## src/rtl/instr_fetch_pkg.sv

```systemverilog
// Shared types for the instruction fetch stage: FSM states, buffer entry layout, NOP encoding.
package instr_fetch_pkg;

    localparam int unsigned IF_XLEN = 32;
    localparam int unsigned IF_ILEN = 32;

    // Instruction substituted for a misaligned-fetch marker entry (addi x0, x0, 0).
    localparam logic [IF_ILEN-1:0] NOP_INSTR = 32'h0000_0013;

    typedef enum logic [1:0] {
        IDLE,
        WAIT_RSP,
        DROP
    } fetch_state_e;

    typedef struct packed {
        logic [IF_XLEN-1:0] pc;
        logic [IF_ILEN-1:0] instr;
        logic               misalign;
    } fetch_entry_t;

endpackage

```

## src/rtl/instr_fetch_if.sv

```systemverilog
// Fetch-stage bus: PC handshake, instruction-memory port and decode-side valid/ready.
// master = fetch stage, slave = surrounding environment (PC, memory, decode).
interface instr_fetch_if #(
    parameter int unsigned XLEN = 32,
    parameter int unsigned ILEN = 32
);
    logic [XLEN-1:0] pc_in;
    logic            pc_en;
    logic            flush;
    logic            imem_req;
    logic [XLEN-1:0] imem_addr;
    logic            imem_gnt;
    logic            imem_rvalid;
    logic [ILEN-1:0] imem_rdata;
    logic            if_valid;
    logic            if_ready;
    logic [XLEN-1:0] if_pc;
    logic [ILEN-1:0] if_instr;
    logic            if_misalign;

    modport master (
        input  pc_in, flush, imem_gnt, imem_rvalid, imem_rdata, if_ready,
        output pc_en, imem_req, imem_addr, if_valid, if_pc, if_instr, if_misalign
    );

    modport slave (
        output pc_in, flush, imem_gnt, imem_rvalid, imem_rdata, if_ready,
        input  pc_en, imem_req, imem_addr, if_valid, if_pc, if_instr, if_misalign
    );
endinterface

```

## src/rtl/instr_fetch_fifo.sv

```systemverilog
// Synchronous FIFO of fetch entries with flush; head is the entry at the read pointer.
module fetch_fifo
    import instr_fetch_pkg::*;
#(
    parameter int unsigned DEPTH = 2,
    parameter int unsigned CW    = $clog2(DEPTH + 1)
) (
    input  logic          clk,
    input  logic          rst,
    input  logic          i_push,
    input  fetch_entry_t  i_entry,
    input  logic          i_pop,
    input  logic          i_flush,
    output fetch_entry_t  o_head,
    output logic [CW-1:0] o_count
);

    localparam int unsigned PW = (DEPTH > 1) ? $clog2(DEPTH) : 1;
    localparam logic [PW-1:0] PTR_LAST = PW'(DEPTH - 1);
    localparam logic [CW-1:0] CNT_FULL = CW'(DEPTH);

    fetch_entry_t    r_mem [DEPTH];
    logic [PW-1:0]   r_wr_ptr;
    logic [PW-1:0]   r_rd_ptr;
    logic [CW-1:0]   r_count;
    logic            w_do_push;
    logic            w_do_pop;

    assign w_do_pop  = i_pop && (r_count != '0);
    assign w_do_push = i_push && ((r_count != CNT_FULL) || w_do_pop);
    assign o_head    = r_mem[r_rd_ptr];
    assign o_count   = r_count;

    // Pointer and occupancy tracking; flush wins over any coincident push/pop.
    always_ff @(posedge clk or posedge rst) begin
        if (rst) begin
            r_wr_ptr <= '0;
            r_rd_ptr <= '0;
            r_count  <= '0;
        end else if (i_flush) begin
            r_wr_ptr <= '0;
            r_rd_ptr <= '0;
            r_count  <= '0;
        end else begin
            if (w_do_push) begin
                r_wr_ptr <= (r_wr_ptr == PTR_LAST) ? '0 : r_wr_ptr + PW'(1);
            end
            if (w_do_pop) begin
                r_rd_ptr <= (r_rd_ptr == PTR_LAST) ? '0 : r_rd_ptr + PW'(1);
            end
            case ({w_do_push, w_do_pop})
                2'b10:   r_count <= r_count + CW'(1);
                2'b01:   r_count <= r_count - CW'(1);
                default: r_count <= r_count;
            endcase
        end
    end

    // Entry storage, cleared on reset so the head reads zero before any push.
    always_ff @(posedge clk or posedge rst) begin
        if (rst) begin
            for (int unsigned i = 0; i < DEPTH; i++) begin
                r_mem[i] <= '0;
            end
        end else if (w_do_push && !i_flush) begin
            r_mem[r_wr_ptr] <= i_entry;
        end
    end

endmodule

```

## src/rtl/instr_fetch.sv

```systemverilog
// Instruction fetch stage: issues one outstanding imem read at a time, buffers {pc, instr}
// pairs and presents them to decode; drives the ProgramCounter enable.
// Optional build macro: IF_MISALIGN_CHK_EN (misaligned PCs become marker entries, no read issued).
module instr_fetch
    import instr_fetch_pkg::*;
#(
    parameter int unsigned XLEN      = 32,
    parameter int unsigned ILEN      = 32,
    parameter int unsigned BUF_DEPTH = 2
) (
    input logic           clk,
    input logic           rst,
    instr_fetch_if.master bus
);

    localparam int unsigned   CW      = $clog2(BUF_DEPTH + 1);
    localparam logic [CW:0]   DEPTH_W = (CW + 1)'(BUF_DEPTH);
    localparam logic [CW:0]   CNT_ONE = (CW + 1)'(1);

    fetch_state_e    r_state;
    fetch_state_e    w_state_nxt;
    logic [XLEN-1:0] r_req_pc;
    fetch_entry_t    r_hold;

    logic [CW-1:0]   w_count;
    logic [CW:0]     w_cnt_ext;
    logic            w_space;
    logic            w_misalign;
    logic            w_req;
    logic            w_grant;
    logic            w_mis_push;
    logic            w_rsp_push;
    logic            w_push;
    logic            w_pop;
    logic            w_valid;
    fetch_entry_t    w_push_entry;
    fetch_entry_t    w_head;
    fetch_entry_t    w_out;

    assign w_cnt_ext = {1'b0, w_count};

`ifdef IF_MISALIGN_CHK_EN
    assign w_misalign = (r_state == IDLE) && (bus.pc_in[1:0] != 2'b00);
`else
    assign w_misalign = 1'b0;
`endif

    // Buffer space available for a new request; the rvalid cycle in WAIT_RSP must leave room
    // for the response landing now plus the one being requested, without counting a pop.
    always_comb begin
        w_space = 1'b0;
        case (r_state)
            IDLE:     w_space = (w_cnt_ext < DEPTH_W);
            WAIT_RSP: w_space = bus.imem_rvalid && ((w_cnt_ext + CNT_ONE) < DEPTH_W);
            default:  w_space = 1'b0;
        endcase
    end

    // Next-state, request and push decisions.
    always_comb begin
        w_req       = 1'b0;
        w_mis_push  = 1'b0;
        w_rsp_push  = 1'b0;
        w_state_nxt = r_state;
        if (!rst && !bus.flush && w_space) begin
            if (w_misalign) begin
                w_mis_push = 1'b1;
            end else begin
                w_req = 1'b1;
            end
        end
        w_grant = w_req && bus.imem_gnt;
        case (r_state)
            IDLE: begin
                if (w_grant) begin
                    w_state_nxt = WAIT_RSP;
                end
            end
            WAIT_RSP: begin
                if (bus.imem_rvalid) begin
                    if (bus.flush) begin
                        w_state_nxt = IDLE;
                    end else begin
                        w_rsp_push  = 1'b1;
                        w_state_nxt = w_grant ? WAIT_RSP : IDLE;
                    end
                end else if (bus.flush) begin
                    w_state_nxt = DROP;
                end
            end
            DROP: begin
                if (bus.imem_rvalid) begin
                    w_state_nxt = IDLE;
                end
            end
            default: w_state_nxt = IDLE;
        endcase
    end

    // FSM state register.
    always_ff @(posedge clk or posedge rst) begin
        if (rst) begin
            r_state <= IDLE;
        end else begin
            r_state <= w_state_nxt;
        end
    end

    // Capture the PC of the read accepted this cycle so its response can be tagged.
    always_ff @(posedge clk or posedge rst) begin
        if (rst) begin
            r_req_pc <= '0;
        end else if (w_grant) begin
            r_req_pc <= bus.pc_in;
        end
    end

    always_comb begin
        w_push_entry = '0;
        if (w_mis_push) begin
            w_push_entry.pc       = bus.pc_in;
            w_push_entry.instr    = NOP_INSTR;
            w_push_entry.misalign = 1'b1;
        end else begin
            w_push_entry.pc       = r_req_pc;
            w_push_entry.instr    = bus.imem_rdata;
            w_push_entry.misalign = 1'b0;
        end
    end

    assign w_push  = w_mis_push || w_rsp_push;
    assign w_valid = (w_count != '0);
    assign w_pop   = w_valid && bus.if_ready;

    fetch_fifo #(
        .DEPTH (BUF_DEPTH),
        .CW    (CW)
    ) u_fifo (
        .clk     (clk),
        .rst     (rst),
        .i_push  (w_push),
        .i_entry (w_push_entry),
        .i_pop   (w_pop),
        .i_flush (bus.flush),
        .o_head  (w_head),
        .o_count (w_count)
    );

    // Decode-side outputs keep showing the last head while the buffer is empty; the FIFO
    // slot under the read pointer is stale at that point, hence the separate hold register.
    assign w_out = w_valid ? w_head : r_hold;

    // Remember whatever is currently presented so it can be held across empty cycles.
    always_ff @(posedge clk or posedge rst) begin
        if (rst) begin
            r_hold <= '0;
        end else begin
            r_hold <= w_out;
        end
    end

    assign bus.imem_req    = w_req;
    assign bus.imem_addr   = bus.pc_in;
    assign bus.pc_en       = !rst && (w_grant || bus.flush || w_mis_push);
    assign bus.if_valid    = w_valid;
    assign bus.if_pc       = w_out.pc;
    assign bus.if_instr    = w_out.instr;
    assign bus.if_misalign = w_out.misalign;

endmodule
```

## src/flat_wrapper.sv

```systemverilog
// flat-port wrapper written by rule: the top's interface ports become plain ports
module instr_fetch_flat import instr_fetch_pkg::*;
#(
    parameter int unsigned XLEN      = 32,
    parameter int unsigned ILEN      = 32,
    parameter int unsigned BUF_DEPTH = 2
)
  (clk, rst, bus_pc_in, bus_flush, bus_imem_gnt, bus_imem_rvalid, bus_imem_rdata, bus_if_ready, bus_pc_en, bus_imem_req, bus_imem_addr, bus_if_valid, bus_if_pc, bus_if_instr, bus_if_misalign);
  instr_fetch_if #(.XLEN(XLEN), .ILEN(ILEN)) bus_i ();
  input logic clk;
  input logic rst;
  input wire logic [$bits(bus_i.pc_in)-1:0] bus_pc_in;
  input wire logic [$bits(bus_i.flush)-1:0] bus_flush;
  input wire logic [$bits(bus_i.imem_gnt)-1:0] bus_imem_gnt;
  input wire logic [$bits(bus_i.imem_rvalid)-1:0] bus_imem_rvalid;
  input wire logic [$bits(bus_i.imem_rdata)-1:0] bus_imem_rdata;
  input wire logic [$bits(bus_i.if_ready)-1:0] bus_if_ready;
  output wire logic [$bits(bus_i.pc_en)-1:0] bus_pc_en;
  output wire logic [$bits(bus_i.imem_req)-1:0] bus_imem_req;
  output wire logic [$bits(bus_i.imem_addr)-1:0] bus_imem_addr;
  output wire logic [$bits(bus_i.if_valid)-1:0] bus_if_valid;
  output wire logic [$bits(bus_i.if_pc)-1:0] bus_if_pc;
  output wire logic [$bits(bus_i.if_instr)-1:0] bus_if_instr;
  output wire logic [$bits(bus_i.if_misalign)-1:0] bus_if_misalign;
  assign bus_i.pc_in = bus_pc_in;
  assign bus_i.flush = bus_flush;
  assign bus_i.imem_gnt = bus_imem_gnt;
  assign bus_i.imem_rvalid = bus_imem_rvalid;
  assign bus_i.imem_rdata = bus_imem_rdata;
  assign bus_i.if_ready = bus_if_ready;
  assign bus_pc_en = bus_i.pc_en;
  assign bus_imem_req = bus_i.imem_req;
  assign bus_imem_addr = bus_i.imem_addr;
  assign bus_if_valid = bus_i.if_valid;
  assign bus_if_pc = bus_i.if_pc;
  assign bus_if_instr = bus_i.if_instr;
  assign bus_if_misalign = bus_i.if_misalign;
  instr_fetch #(.XLEN(XLEN), .ILEN(ILEN), .BUF_DEPTH(BUF_DEPTH)) u_core (.clk(clk), .rst(rst), .bus(bus_i));
endmodule
```

## config.mk

```make
export PLATFORM = asap7
export DESIGN_NAME = instr_fetch_flat
export DESIGN_NICKNAME = d
export VERILOG_FILES = /design/src/rtl/instr_fetch_pkg.sv /design/src/rtl/instr_fetch_if.sv /design/src/rtl/instr_fetch_fifo.sv /design/src/rtl/instr_fetch.sv /design/src/flat_wrapper.sv
export SDC_FILE = /design/constraint.sdc
export NUM_CORES = 1
export LEC_CHECK = 0
export BUFFER_PORTS_ARGS = -buffer_cell BUFx4_ASAP7_75t_R
export CAP_MARGIN = 20
export CORE_MARGIN = 1
export CORE_UTILIZATION = 42
export CORNER = BC
export CTS_BUF_LIST = BUFx4_ASAP7_75t_R
export CTS_CLUSTER_DIAMETER = 50
export DETAILED_ROUTE_END_ITERATION = 6
export GPL_TIMING_DRIVEN = 0
export PLACE_DENSITY_LB_ADDON = 0.15
export REMOVE_ABC_BUFFERS = 1
export SLEW_MARGIN = 30
export SYNTH_ARGS = -nofsm -noshare
export SYNTH_HDL_FRONTEND = slang
export SYNTH_SLANG_ARGS = --single-unit
```

## constraint.sdc

```tcl
# times in ps, capacitances in fF
create_clock -name clk -period 1080 [get_ports clk]
set_input_delay 216 -clock clk [delete_from_list [all_inputs] [get_ports clk]]
set_output_delay 216 -clock clk [all_outputs]
set_load 1 [all_outputs]
```

## asap7_excerpts/config.mk

```make
# Some lines of asap7/config.mk
# The design's config.mk overrides what is set with ?=.
export DONT_USE_CELLS          = *x1p*_ASAP7* *xp*_ASAP7*
export DONT_USE_CELLS          += SDF* ICG*
export IO_PLACER_H             ?= M4
export IO_PLACER_V             ?= M5
export MIN_ROUTING_LAYER       ?= M2
export MIN_CLK_ROUTING_LAYER   ?= M4
export MAX_ROUTING_LAYER       ?= M7
```

## asap7_excerpts/tech.lef

```lef
# Some lines of asap7/lef/asap7_tech_1x_201209.lef
LAYER M2
  TYPE ROUTING ;
  DIRECTION HORIZONTAL ;
  WIDTH 0.018 ;
  PITCH 0.045 0.036 ;
END M2
LAYER M3
  TYPE ROUTING ;
  DIRECTION VERTICAL ;
  PITCH 0.036 ;
  WIDTH 0.018 ;
END M3
LAYER M4
  TYPE ROUTING ;
  DIRECTION HORIZONTAL ;
  PITCH 0.048 ;
  WIDTH 0.024 ;
END M4
LAYER M5
  TYPE ROUTING ;
  DIRECTION VERTICAL ;
  PITCH 0.048 ;
  WIDTH 0.024 ;
END M5
LAYER M6
  TYPE ROUTING ;
  DIRECTION HORIZONTAL ;
  PITCH 0.064 ;
  WIDTH 0.032 ;
END M6
LAYER M7
  TYPE ROUTING ;
  DIRECTION VERTICAL ;
  PITCH 0.064 ;
  WIDTH 0.032 ;
  TYPE ROUTING ;
  DIRECTION VERTICAL ;
END M7
# Some lines of asap7/lef/asap7sc7p5t_28_R_1x_220121a.lef
SITE asap7sc7p5t
  CLASS CORE ;
  SIZE 0.054 BY 0.270 ;
END asap7sc7p5t
```

## asap7_excerpts/setRC.tcl

```tcl
# Some lines of asap7/setRC.tcl
# Resistance in kohm and capacitance in fF, per um of wire. Final timing uses extracted values instead.
set_layer_rc -layer M2 -resistance 4.62311E-02 -capacitance 1.84542E-01
set_layer_rc -layer M3 -resistance 3.63251E-02 -capacitance 1.53955E-01
set_layer_rc -layer M4 -resistance 2.03083E-02 -capacitance 1.89434E-01
set_layer_rc -layer M5 -resistance 1.93005E-02 -capacitance 1.71593E-01
set_layer_rc -layer M6 -resistance 1.18619E-02 -capacitance 1.76146E-01
set_layer_rc -layer M7 -resistance 1.25311E-02 -capacitance 1.47030E-01
set_wire_rc -signal -resistance 3.23151E-02 -capacitance 1.73323E-01
set_wire_rc -clock -resistance 5.13971E-02 -capacitance 1.44549E-01
```

## asap7_excerpts/cells.lib

```liberty
/* Parts of the Liberty data used for synthesis and timing (excerpt, values as in the source). It
   holds, for a selection of cell families, the type with the most instances after synthesis. Some
   cells of the worst setup path after synthesis are included. Some of that path's arcs have their
   delay table, in full. Where several tables fit an arc's edges, the slowest sets its delay; tables
   that set no delay on this path are left out. All files have the units and conditions of the
   first. Other cells, attributes and tables are omitted. */
/* asap7/lib/NLDM/asap7sc7p5t_INVBUF_RVT_FF_nldm_220122.lib.gz */
library (asap7sc7p5t_INVBUF_RVT_FF_nldm_211120) {
  delay_model : table_lookup;
  capacitive_load_unit (1,ff);
  leakage_power_unit : "1pW";
  time_unit : "1ps";
  voltage_unit : "1V";
  input_threshold_pct_fall : 50;
  input_threshold_pct_rise : 50;
  nom_temperature : 0;
  nom_voltage : 0.77;
  output_threshold_pct_fall : 50;
  output_threshold_pct_rise : 50;
  slew_lower_threshold_pct_fall : 10;
  slew_lower_threshold_pct_rise : 10;
  slew_upper_threshold_pct_fall : 90;
  slew_upper_threshold_pct_rise : 90;
  operating_conditions (PVT_0P77V_0C) {
    process : 1;
    temperature : 0;
    voltage : 0.77;
  }
  lu_table_template (delay_template_7x7_x1) {
    variable_1 : input_net_transition;
    variable_2 : total_output_net_capacitance;
  }
  cell (INVx1_ASAP7_75t_R) {
    area : 0.04374;
    leakage_power () {
      value : 32.6162;
    }
    pin (Y) {
      direction : output;
      function : "!A";
      timing () {
        related_pin : "A";
        timing_sense : negative_unate;
        timing_type : combinational;
        cell_rise (delay_template_7x7_x1) {
          index_1 ("5, 10, 20, 40, 80, 160, 320");
          index_2 ("0.72, 1.44, 2.88, 5.76, 11.52, 23.04, 46.08");
          values ( \
            "5.14806, 7.10554, 10.9386, 18.4988, 33.611, 63.8098, 124.057", \
            "6.61307, 8.77241, 12.5882, 20.1878, 35.2695, 65.3812, 125.717", \
            "8.68634, 11.5546, 16.0743, 23.6779, 38.7117, 68.7532, 129.057", \
            "11.5826, 15.3862, 21.4407, 30.6086, 45.8807, 76.0423, 136.01", \
            "15.5679, 20.7902, 28.861, 41.2033, 59.6935, 89.9615, 149.886", \
            "21.3729, 28.3053, 39.0587, 55.8996, 80.5968, 117.616, 178.899", \
            "30.1036, 39.2435, 53.6985, 75.924, 109.691, 159.007, 233.942" \
          );
        }
      }
    }
    pin (A) {
      direction : input;
      capacitance : 0.683716;
      rise_capacitance : 0.683678;
      fall_capacitance : 0.683716;
    }
  }
}
/* asap7/lib/NLDM/asap7sc7p5t_OA_RVT_FF_nldm_211120.lib.gz */
library (asap7sc7p5t_OA_RVT_FF_nldm_211120) {
  lu_table_template (delay_template_7x7_x1) {
    variable_1 : input_net_transition;
    variable_2 : total_output_net_capacitance;
  }
  cell (OA21x2_ASAP7_75t_R) {
    area : 0.10206;
    leakage_power () {
      value : 118.393;
    }
    pin (Y) {
      direction : output;
      function : "(A1 * B) + (A2 * B)";
      timing () {
        related_pin : "B";
        timing_sense : positive_unate;
        timing_type : combinational;
        when : "(A1 * !A2)";
        cell_rise (delay_template_7x7_x1) {
          index_1 ("5, 10, 20, 40, 80, 160, 320");
          index_2 ("1.44, 2.88, 5.76, 11.52, 23.04, 46.08, 92.16");
          values ( \
            "16.2206, 18.7715, 23.1502, 31.1067, 46.4611, 76.8978, 137.659", \
            "17.1387, 19.688, 24.067, 32.0298, 47.3849, 77.8255, 138.587", \
            "18.9316, 21.4773, 25.8598, 33.8223, 49.1643, 79.6105, 140.368", \
            "21.713, 24.3251, 28.7729, 36.8195, 52.1936, 82.6403, 143.418", \
            "25.7161, 28.3808, 32.8934, 40.9589, 56.4464, 86.9932, 147.727", \
            "31.0501, 33.8855, 38.5195, 46.6284, 62.1785, 92.6434, 153.608", \
            "37.5161, 40.666, 45.6937, 54.1401, 69.7116, 100.244, 161.192" \
          );
        }
      }
    }
    pin (A1) {
      direction : input;
      capacitance : 0.618357;
      rise_capacitance : 0.61012;
      fall_capacitance : 0.618357;
    }
    pin (A2) {
      direction : input;
      capacitance : 0.64849;
      rise_capacitance : 0.64849;
      fall_capacitance : 0.648421;
    }
    pin (B) {
      direction : input;
      capacitance : 0.636321;
      rise_capacitance : 0.636321;
      fall_capacitance : 0.629252;
    }
  }
}
/* asap7/lib/NLDM/asap7sc7p5t_SIMPLE_RVT_FF_nldm_211120.lib.gz */
library (asap7sc7p5t_SIMPLE_RVT_FF_nldm_250407) {
  cell (NAND2x1_ASAP7_75t_R) {
    area : 0.08748;
    cell_leakage_power : 73.0228;
    leakage_power () {
      value : 73.0228;
    }
    pin (Y) {
      direction : output;
      function : "(!A) + (!B)";
    }
    pin (A) {
      direction : input;
      capacitance : 1.07898;
      rise_capacitance : 1.07898;
      fall_capacitance : 1.04531;
    }
    pin (B) {
      direction : input;
      capacitance : 1.08055;
      rise_capacitance : 1.07894;
      fall_capacitance : 1.08055;
    }
  }
}
/* asap7/lib/NLDM/asap7sc7p5t_SEQ_RVT_FF_nldm_220123.lib */
library (asap7sc7p5t_SEQ_RVT_FF_nldm_220123) {
  cell (DFFASRHQNx1_ASAP7_75t_R) {
    area : 0.37908;
    leakage_power () {
      value : 190.671;
    }
    pin (QN) {
      direction : output;
      function : "IQN";
    }
    pin (CLK) {
      direction : input;
      capacitance : 0.503152;
      rise_capacitance : 0.503152;
      fall_capacitance : 0.502958;
    }
    pin (D) {
      direction : input;
      capacitance : 0.623429;
      rise_capacitance : 0.623429;
      fall_capacitance : 0.620511;
    }
    pin (RESETN) {
      direction : input;
      capacitance : 0.802909;
      rise_capacitance : 0.802909;
      fall_capacitance : 0.800303;
    }
    pin (SETN) {
      direction : input;
      capacitance : 1.16446;
      rise_capacitance : 1.16211;
      fall_capacitance : 1.16446;
    }
    ff (IQN,IQNN) {
      clear : "!SETN";
      clocked_on : "CLK";
      next_state : "!D";
      preset : "!RESETN";
    }
  }
}
```

Cells and area after synthesis, for the excerpt's cell types
{"cell": "DFFASRHQNx1", "count": 231, "area_um2": 87.567}
{"cell": "INVx1", "count": 165, "area_um2": 7.217}
{"cell": "NAND2x1", "count": 99, "area_um2": 8.661}
{"cell": "OA21x2", "count": 98, "area_um2": 10.002}
{"cell": "other types (25)", "count": 490, "area_um2": 48.858}
{"cell": "all cells", "count": 1083, "area_um2": 162.305}

Slew, load and delay along the worst setup path after synthesis
Ideal clock, no wire load.
{"block": "synth_path_start", "path_type": "input-to-output", "input_arrival_ps": 216.0}
{"cell": "INVx1", "pins": "A -> Y", "edge_in_out": "fall -> rise", "input_transition_ps": 0.0, "load_fF": 186.11, "cell_delay_ps": 488.0}
{"cell": "OA21x2", "pins": "B -> Y", "edge_in_out": "rise -> rise", "input_transition_ps": 1100.5, "load_fF": 1.00, "cell_delay_ps": 67.6}
{"block": "synth_path_end", "arrival_time_ps": 771.6, "t_required_ps": 864.0, "setup_slack_ps": 92.4}

==> impl_metrics.json <==
{
  "dpl.hpwl_microns": 2120,
  "cp_max_fo": 68,
  "setup.worst_path.start_class": "register",
  "skew_ps": 4.32,
  "grt_pass1_vias": 10100,
  "cts-buffers-inserted": 43,
  "die_w_microns": 21.7,
  "drive_above_1_share_pct": 30.9,
  "crit_path_cell_trace": "AND2x4 > INVx2 > OA211x2 > AO21x1 > BUFx4",
  "synthToLayoutAreaGrowth_pct": 20.5,
  "drtPass1Iterations": 4,
  "ys_seq_elements": 231,
  "final_util_pct": 51.3,
  "post-route-period-util_pct": 58.4,
  "wl_m3_microns": 1690,
  "rrSetupSlack_ps": 746,
  "m4RoutedLength_microns": 333,
  "gr-total-overflow": 0,
  "post_drt_wl_per_cell_microns": 2.21,
  "cts_htree_levels": 2,
  "drt_iter0_markers": 212,
  "clockBufferDepth": 3,
  "cp.arrival_ps": 414,
  "maxCapViolations": 0,
  "slew_headroom_pct": 31.3,
  "r2r-end": "u_core.u_fifo.r_mem[122]",
  "setup_viol": 0,
  "power_mw": 0.984,
  "worstPathBufferInverterCount": 2,
  "cp_slowest_cell": "INVx2",
  "synth-simple-area-share_pct": 15.3,
  "synth_comb_area_leader": "compound AO/OA/AOI/OAI gates",
  "cp.required_ps": 864,
  "vdd_drop_max_uv": 1010,
  "ctsHoldBuffers": 0,
  "cts.sinks": 231,
  "yosysSeqAreaShare_pct": 54.0,
  "drc": 0,
  "nFillCells": 2051,
  "routed_via_density": 6.92,
  "final_cells": 1599,
  "cts_repair_resize_count": 0,
  "initial_core_util_pct": 42.6,
  "grt_start_max_net_pins": 71,
  "yosysWarnings": 1,
  "num_rows": 72,
  "worstReg2RegStart": "u_core.r_state[1]",
  "cts_setup_buffers": 0,
  "io_buffer_count": 169,
  "io_pins": 170,
  "ant_nets": 0,
  "nets": 1493,
  "ys_types": 29,
  "finalMaxSlewViolations": 0,
  "end_kind": "primary output",
  "synth_fa_ha_area_share_pct": 0,
  "fin_crit_ps": 630,
  "clk_pin_slew_ps": 13,
  "clock.fmax_ghz": 1.59,
  "min_to": "u_core.r_hold[0]",
  "path_delay_family": "buffers and inverters",
  "vias": 11100,
  "grt_pass1_wl_microns": 5470,
  "routedLengthm2_microns": 1390,
  "p_leak_nw": 101,
  "ff_latch_area_sq_um": 87.6,
  "whs_path_depth": 1,
  "worst_slew_pin_slew_ps": 220,
  "routed_wl_microns": 3540,
  "die_h_microns": 21.7,
  "die-area_sq_um": 469,
  "synth_compound_area_share_pct": 19.3,
  "antenna-diode-count": 0,
  "path_class": "reg -> out",
  "synth_cells": 1083,
  "hold_viol_final": 0,
  "min_from": "u_core.r_hold[0]",
  "grtUsageTotal_pct": 9.18,
  "gp_congestion": 0.539,
  "hold_ws_ps": 38.6,
  "cts_tree": "built",
  "dp.cells": 1522,
  "cellPowerDensity_mw_per_mm2": 5030,
  "coreArea_sq_um": 381,
  "synth.cell_area_sq_um": 162,
  "slowest_delay_ps": 93,
  "worstRegToRegCells": 4,
  "min_path_type": "reg -> reg",
  "syn-mean-instance-area_sq_um": 0.150,
  "rsz0062_at_grt": "no",
  "crit_start": "u_core.u_fifo.o_count[0]",
  "synth_xor_area_share_pct": 0,
  "clk_latency_ps": 72,
  "clock-root-buffer": "BUFx4",
  "status": "complete, no violations",
  "multiInputGateArea_sq_um": 56.4
}
-- where the power goes --
group          switching, mW  leakage (nW)  internal [mW]  total (mW)
Clock                  0.121          5.38          0.147       0.268
Sequential            0.0473          27.5          0.403       0.450
Combinational          0.110          68.5          0.155       0.265
Total                  0.279           101          0.704       0.984
-- cells in the final DEF, fill, tap and decap left out, types with 65 or more instances in the layout --
| cell | count |
|---|---|
| OR4x1 | 65 |
| TIEHIx1 | 231 |
| INVx1 | 164 |
| AO21x1 | 67 |
| OA21x2 | 98 |
| BUFx4 | 235 |
| DFFASRHQNx1 | 231 |
| NAND2x1 | 98 |
| AOI21x1 | 66 |
| AND4x1 | 66 |
-- synthesized netlist by cell type (all sizes together) --
| master | instances | area share, % |
|---|---|---|
| AND2 | 5 | 0.34 |
| AND3 | 7 | 0.38 |
| AND4 | 66 | 4.2 |
| AO21 | 67 | 3.6 |
| AOI21 | 66 | 4.7 |
| BUF | 126 | 6.8 |
| DFFASRHQN | 231 | 54 |
| INV | 169 | 4.6 |
| NAND2 | 99 | 5.3 |
| NAND3 | 1 | 0.099 |
| NOR2 | 6 | 0.36 |
| NOR3 | 1 | 0.099 |
| OA21 | 98 | 6.2 |
| OA211 | 64 | 4.6 |
| OA33 | 1 | 0.090 |
| OAI21 | 2 | 0.14 |
| OR2 | 2 | 0.11 |
| OR3 | 5 | 0.28 |
| OR4 | 65 | 4.1 |
| OR5 | 1 | 0.072 |
| TIEHI | 1 | 0.027 |
-- cells by family (layout without fill, tap and decap cells) --
group,after synthesis,count (layout)
AOI/OAI and AO/OA,298,298
buffers and inverters,295,437
and+or+nand+nor,258,258
DFF,231,231
other,1,231
-- area by class of cell --
class,count,area share (%)
clock buffer,66,3.44
clock inverter,11,0.328
inverter,169,3.82
multi-input combinational,556,28.8
sequential,231,44.8
tap,144,2.15
tie,231,5.16
timing repair buffer,191,11.5
-- how the worst max path moves through the flow --
stage                       end  cells after the start
3_3_place_gp          bus_pc_en                      4
3_5_place_dp   bus_if_instr[20]                      5
5_1_grt        bus_if_instr[20]                      5
4_1_cts        bus_if_instr[20]                      5
6_report       bus_if_instr[19]                      5
2_1_floorplan         bus_pc_en                      2
-- stage by stage --
| stage | TNS, ps | setup WS [ps] | area (sq um) |
|---|---|---|---|
| after floorplan | 0 | 92.4 | 161 |
| after global placement | -74.5 | -74.5 | 183 |
| after detailed placement | 0 | 521 | 188 |
| after CTS | 0 | 442 | 196 |
| after global routing | 0 | 422 | 196 |
| final | 0 | 450 | 196 |
-- state kept, by name, indices dropped and copies added (netlist names) --
name	count
u_core.r_state	2
u_core.u_fifo.r_wr_ptr	1
u_core.r_req_pc	32
u_core.u_fifo.o_count	2
u_core.u_fifo.r_rd_ptr	1
u_core.r_hold	65
u_core.u_fifo.r_mem	128
-- metal layers --
| layer | share of wire [%] | GRT usage [%] | vias up |
|---|---|---|---|
| M1 | - | - | 4076 |
| M2 | 39 | 22.0 | 6264 |
| M3 | 48 | 17.8 | 598 |
| M4 | 9.4 | 3.19 | 129 |
| M5 | 3.5 | 2.31 | 0 |
| M6 | 0 | 0 | 0 |
| M7 | 0 | 0 | - |
(Power assumes the default switching activity.)
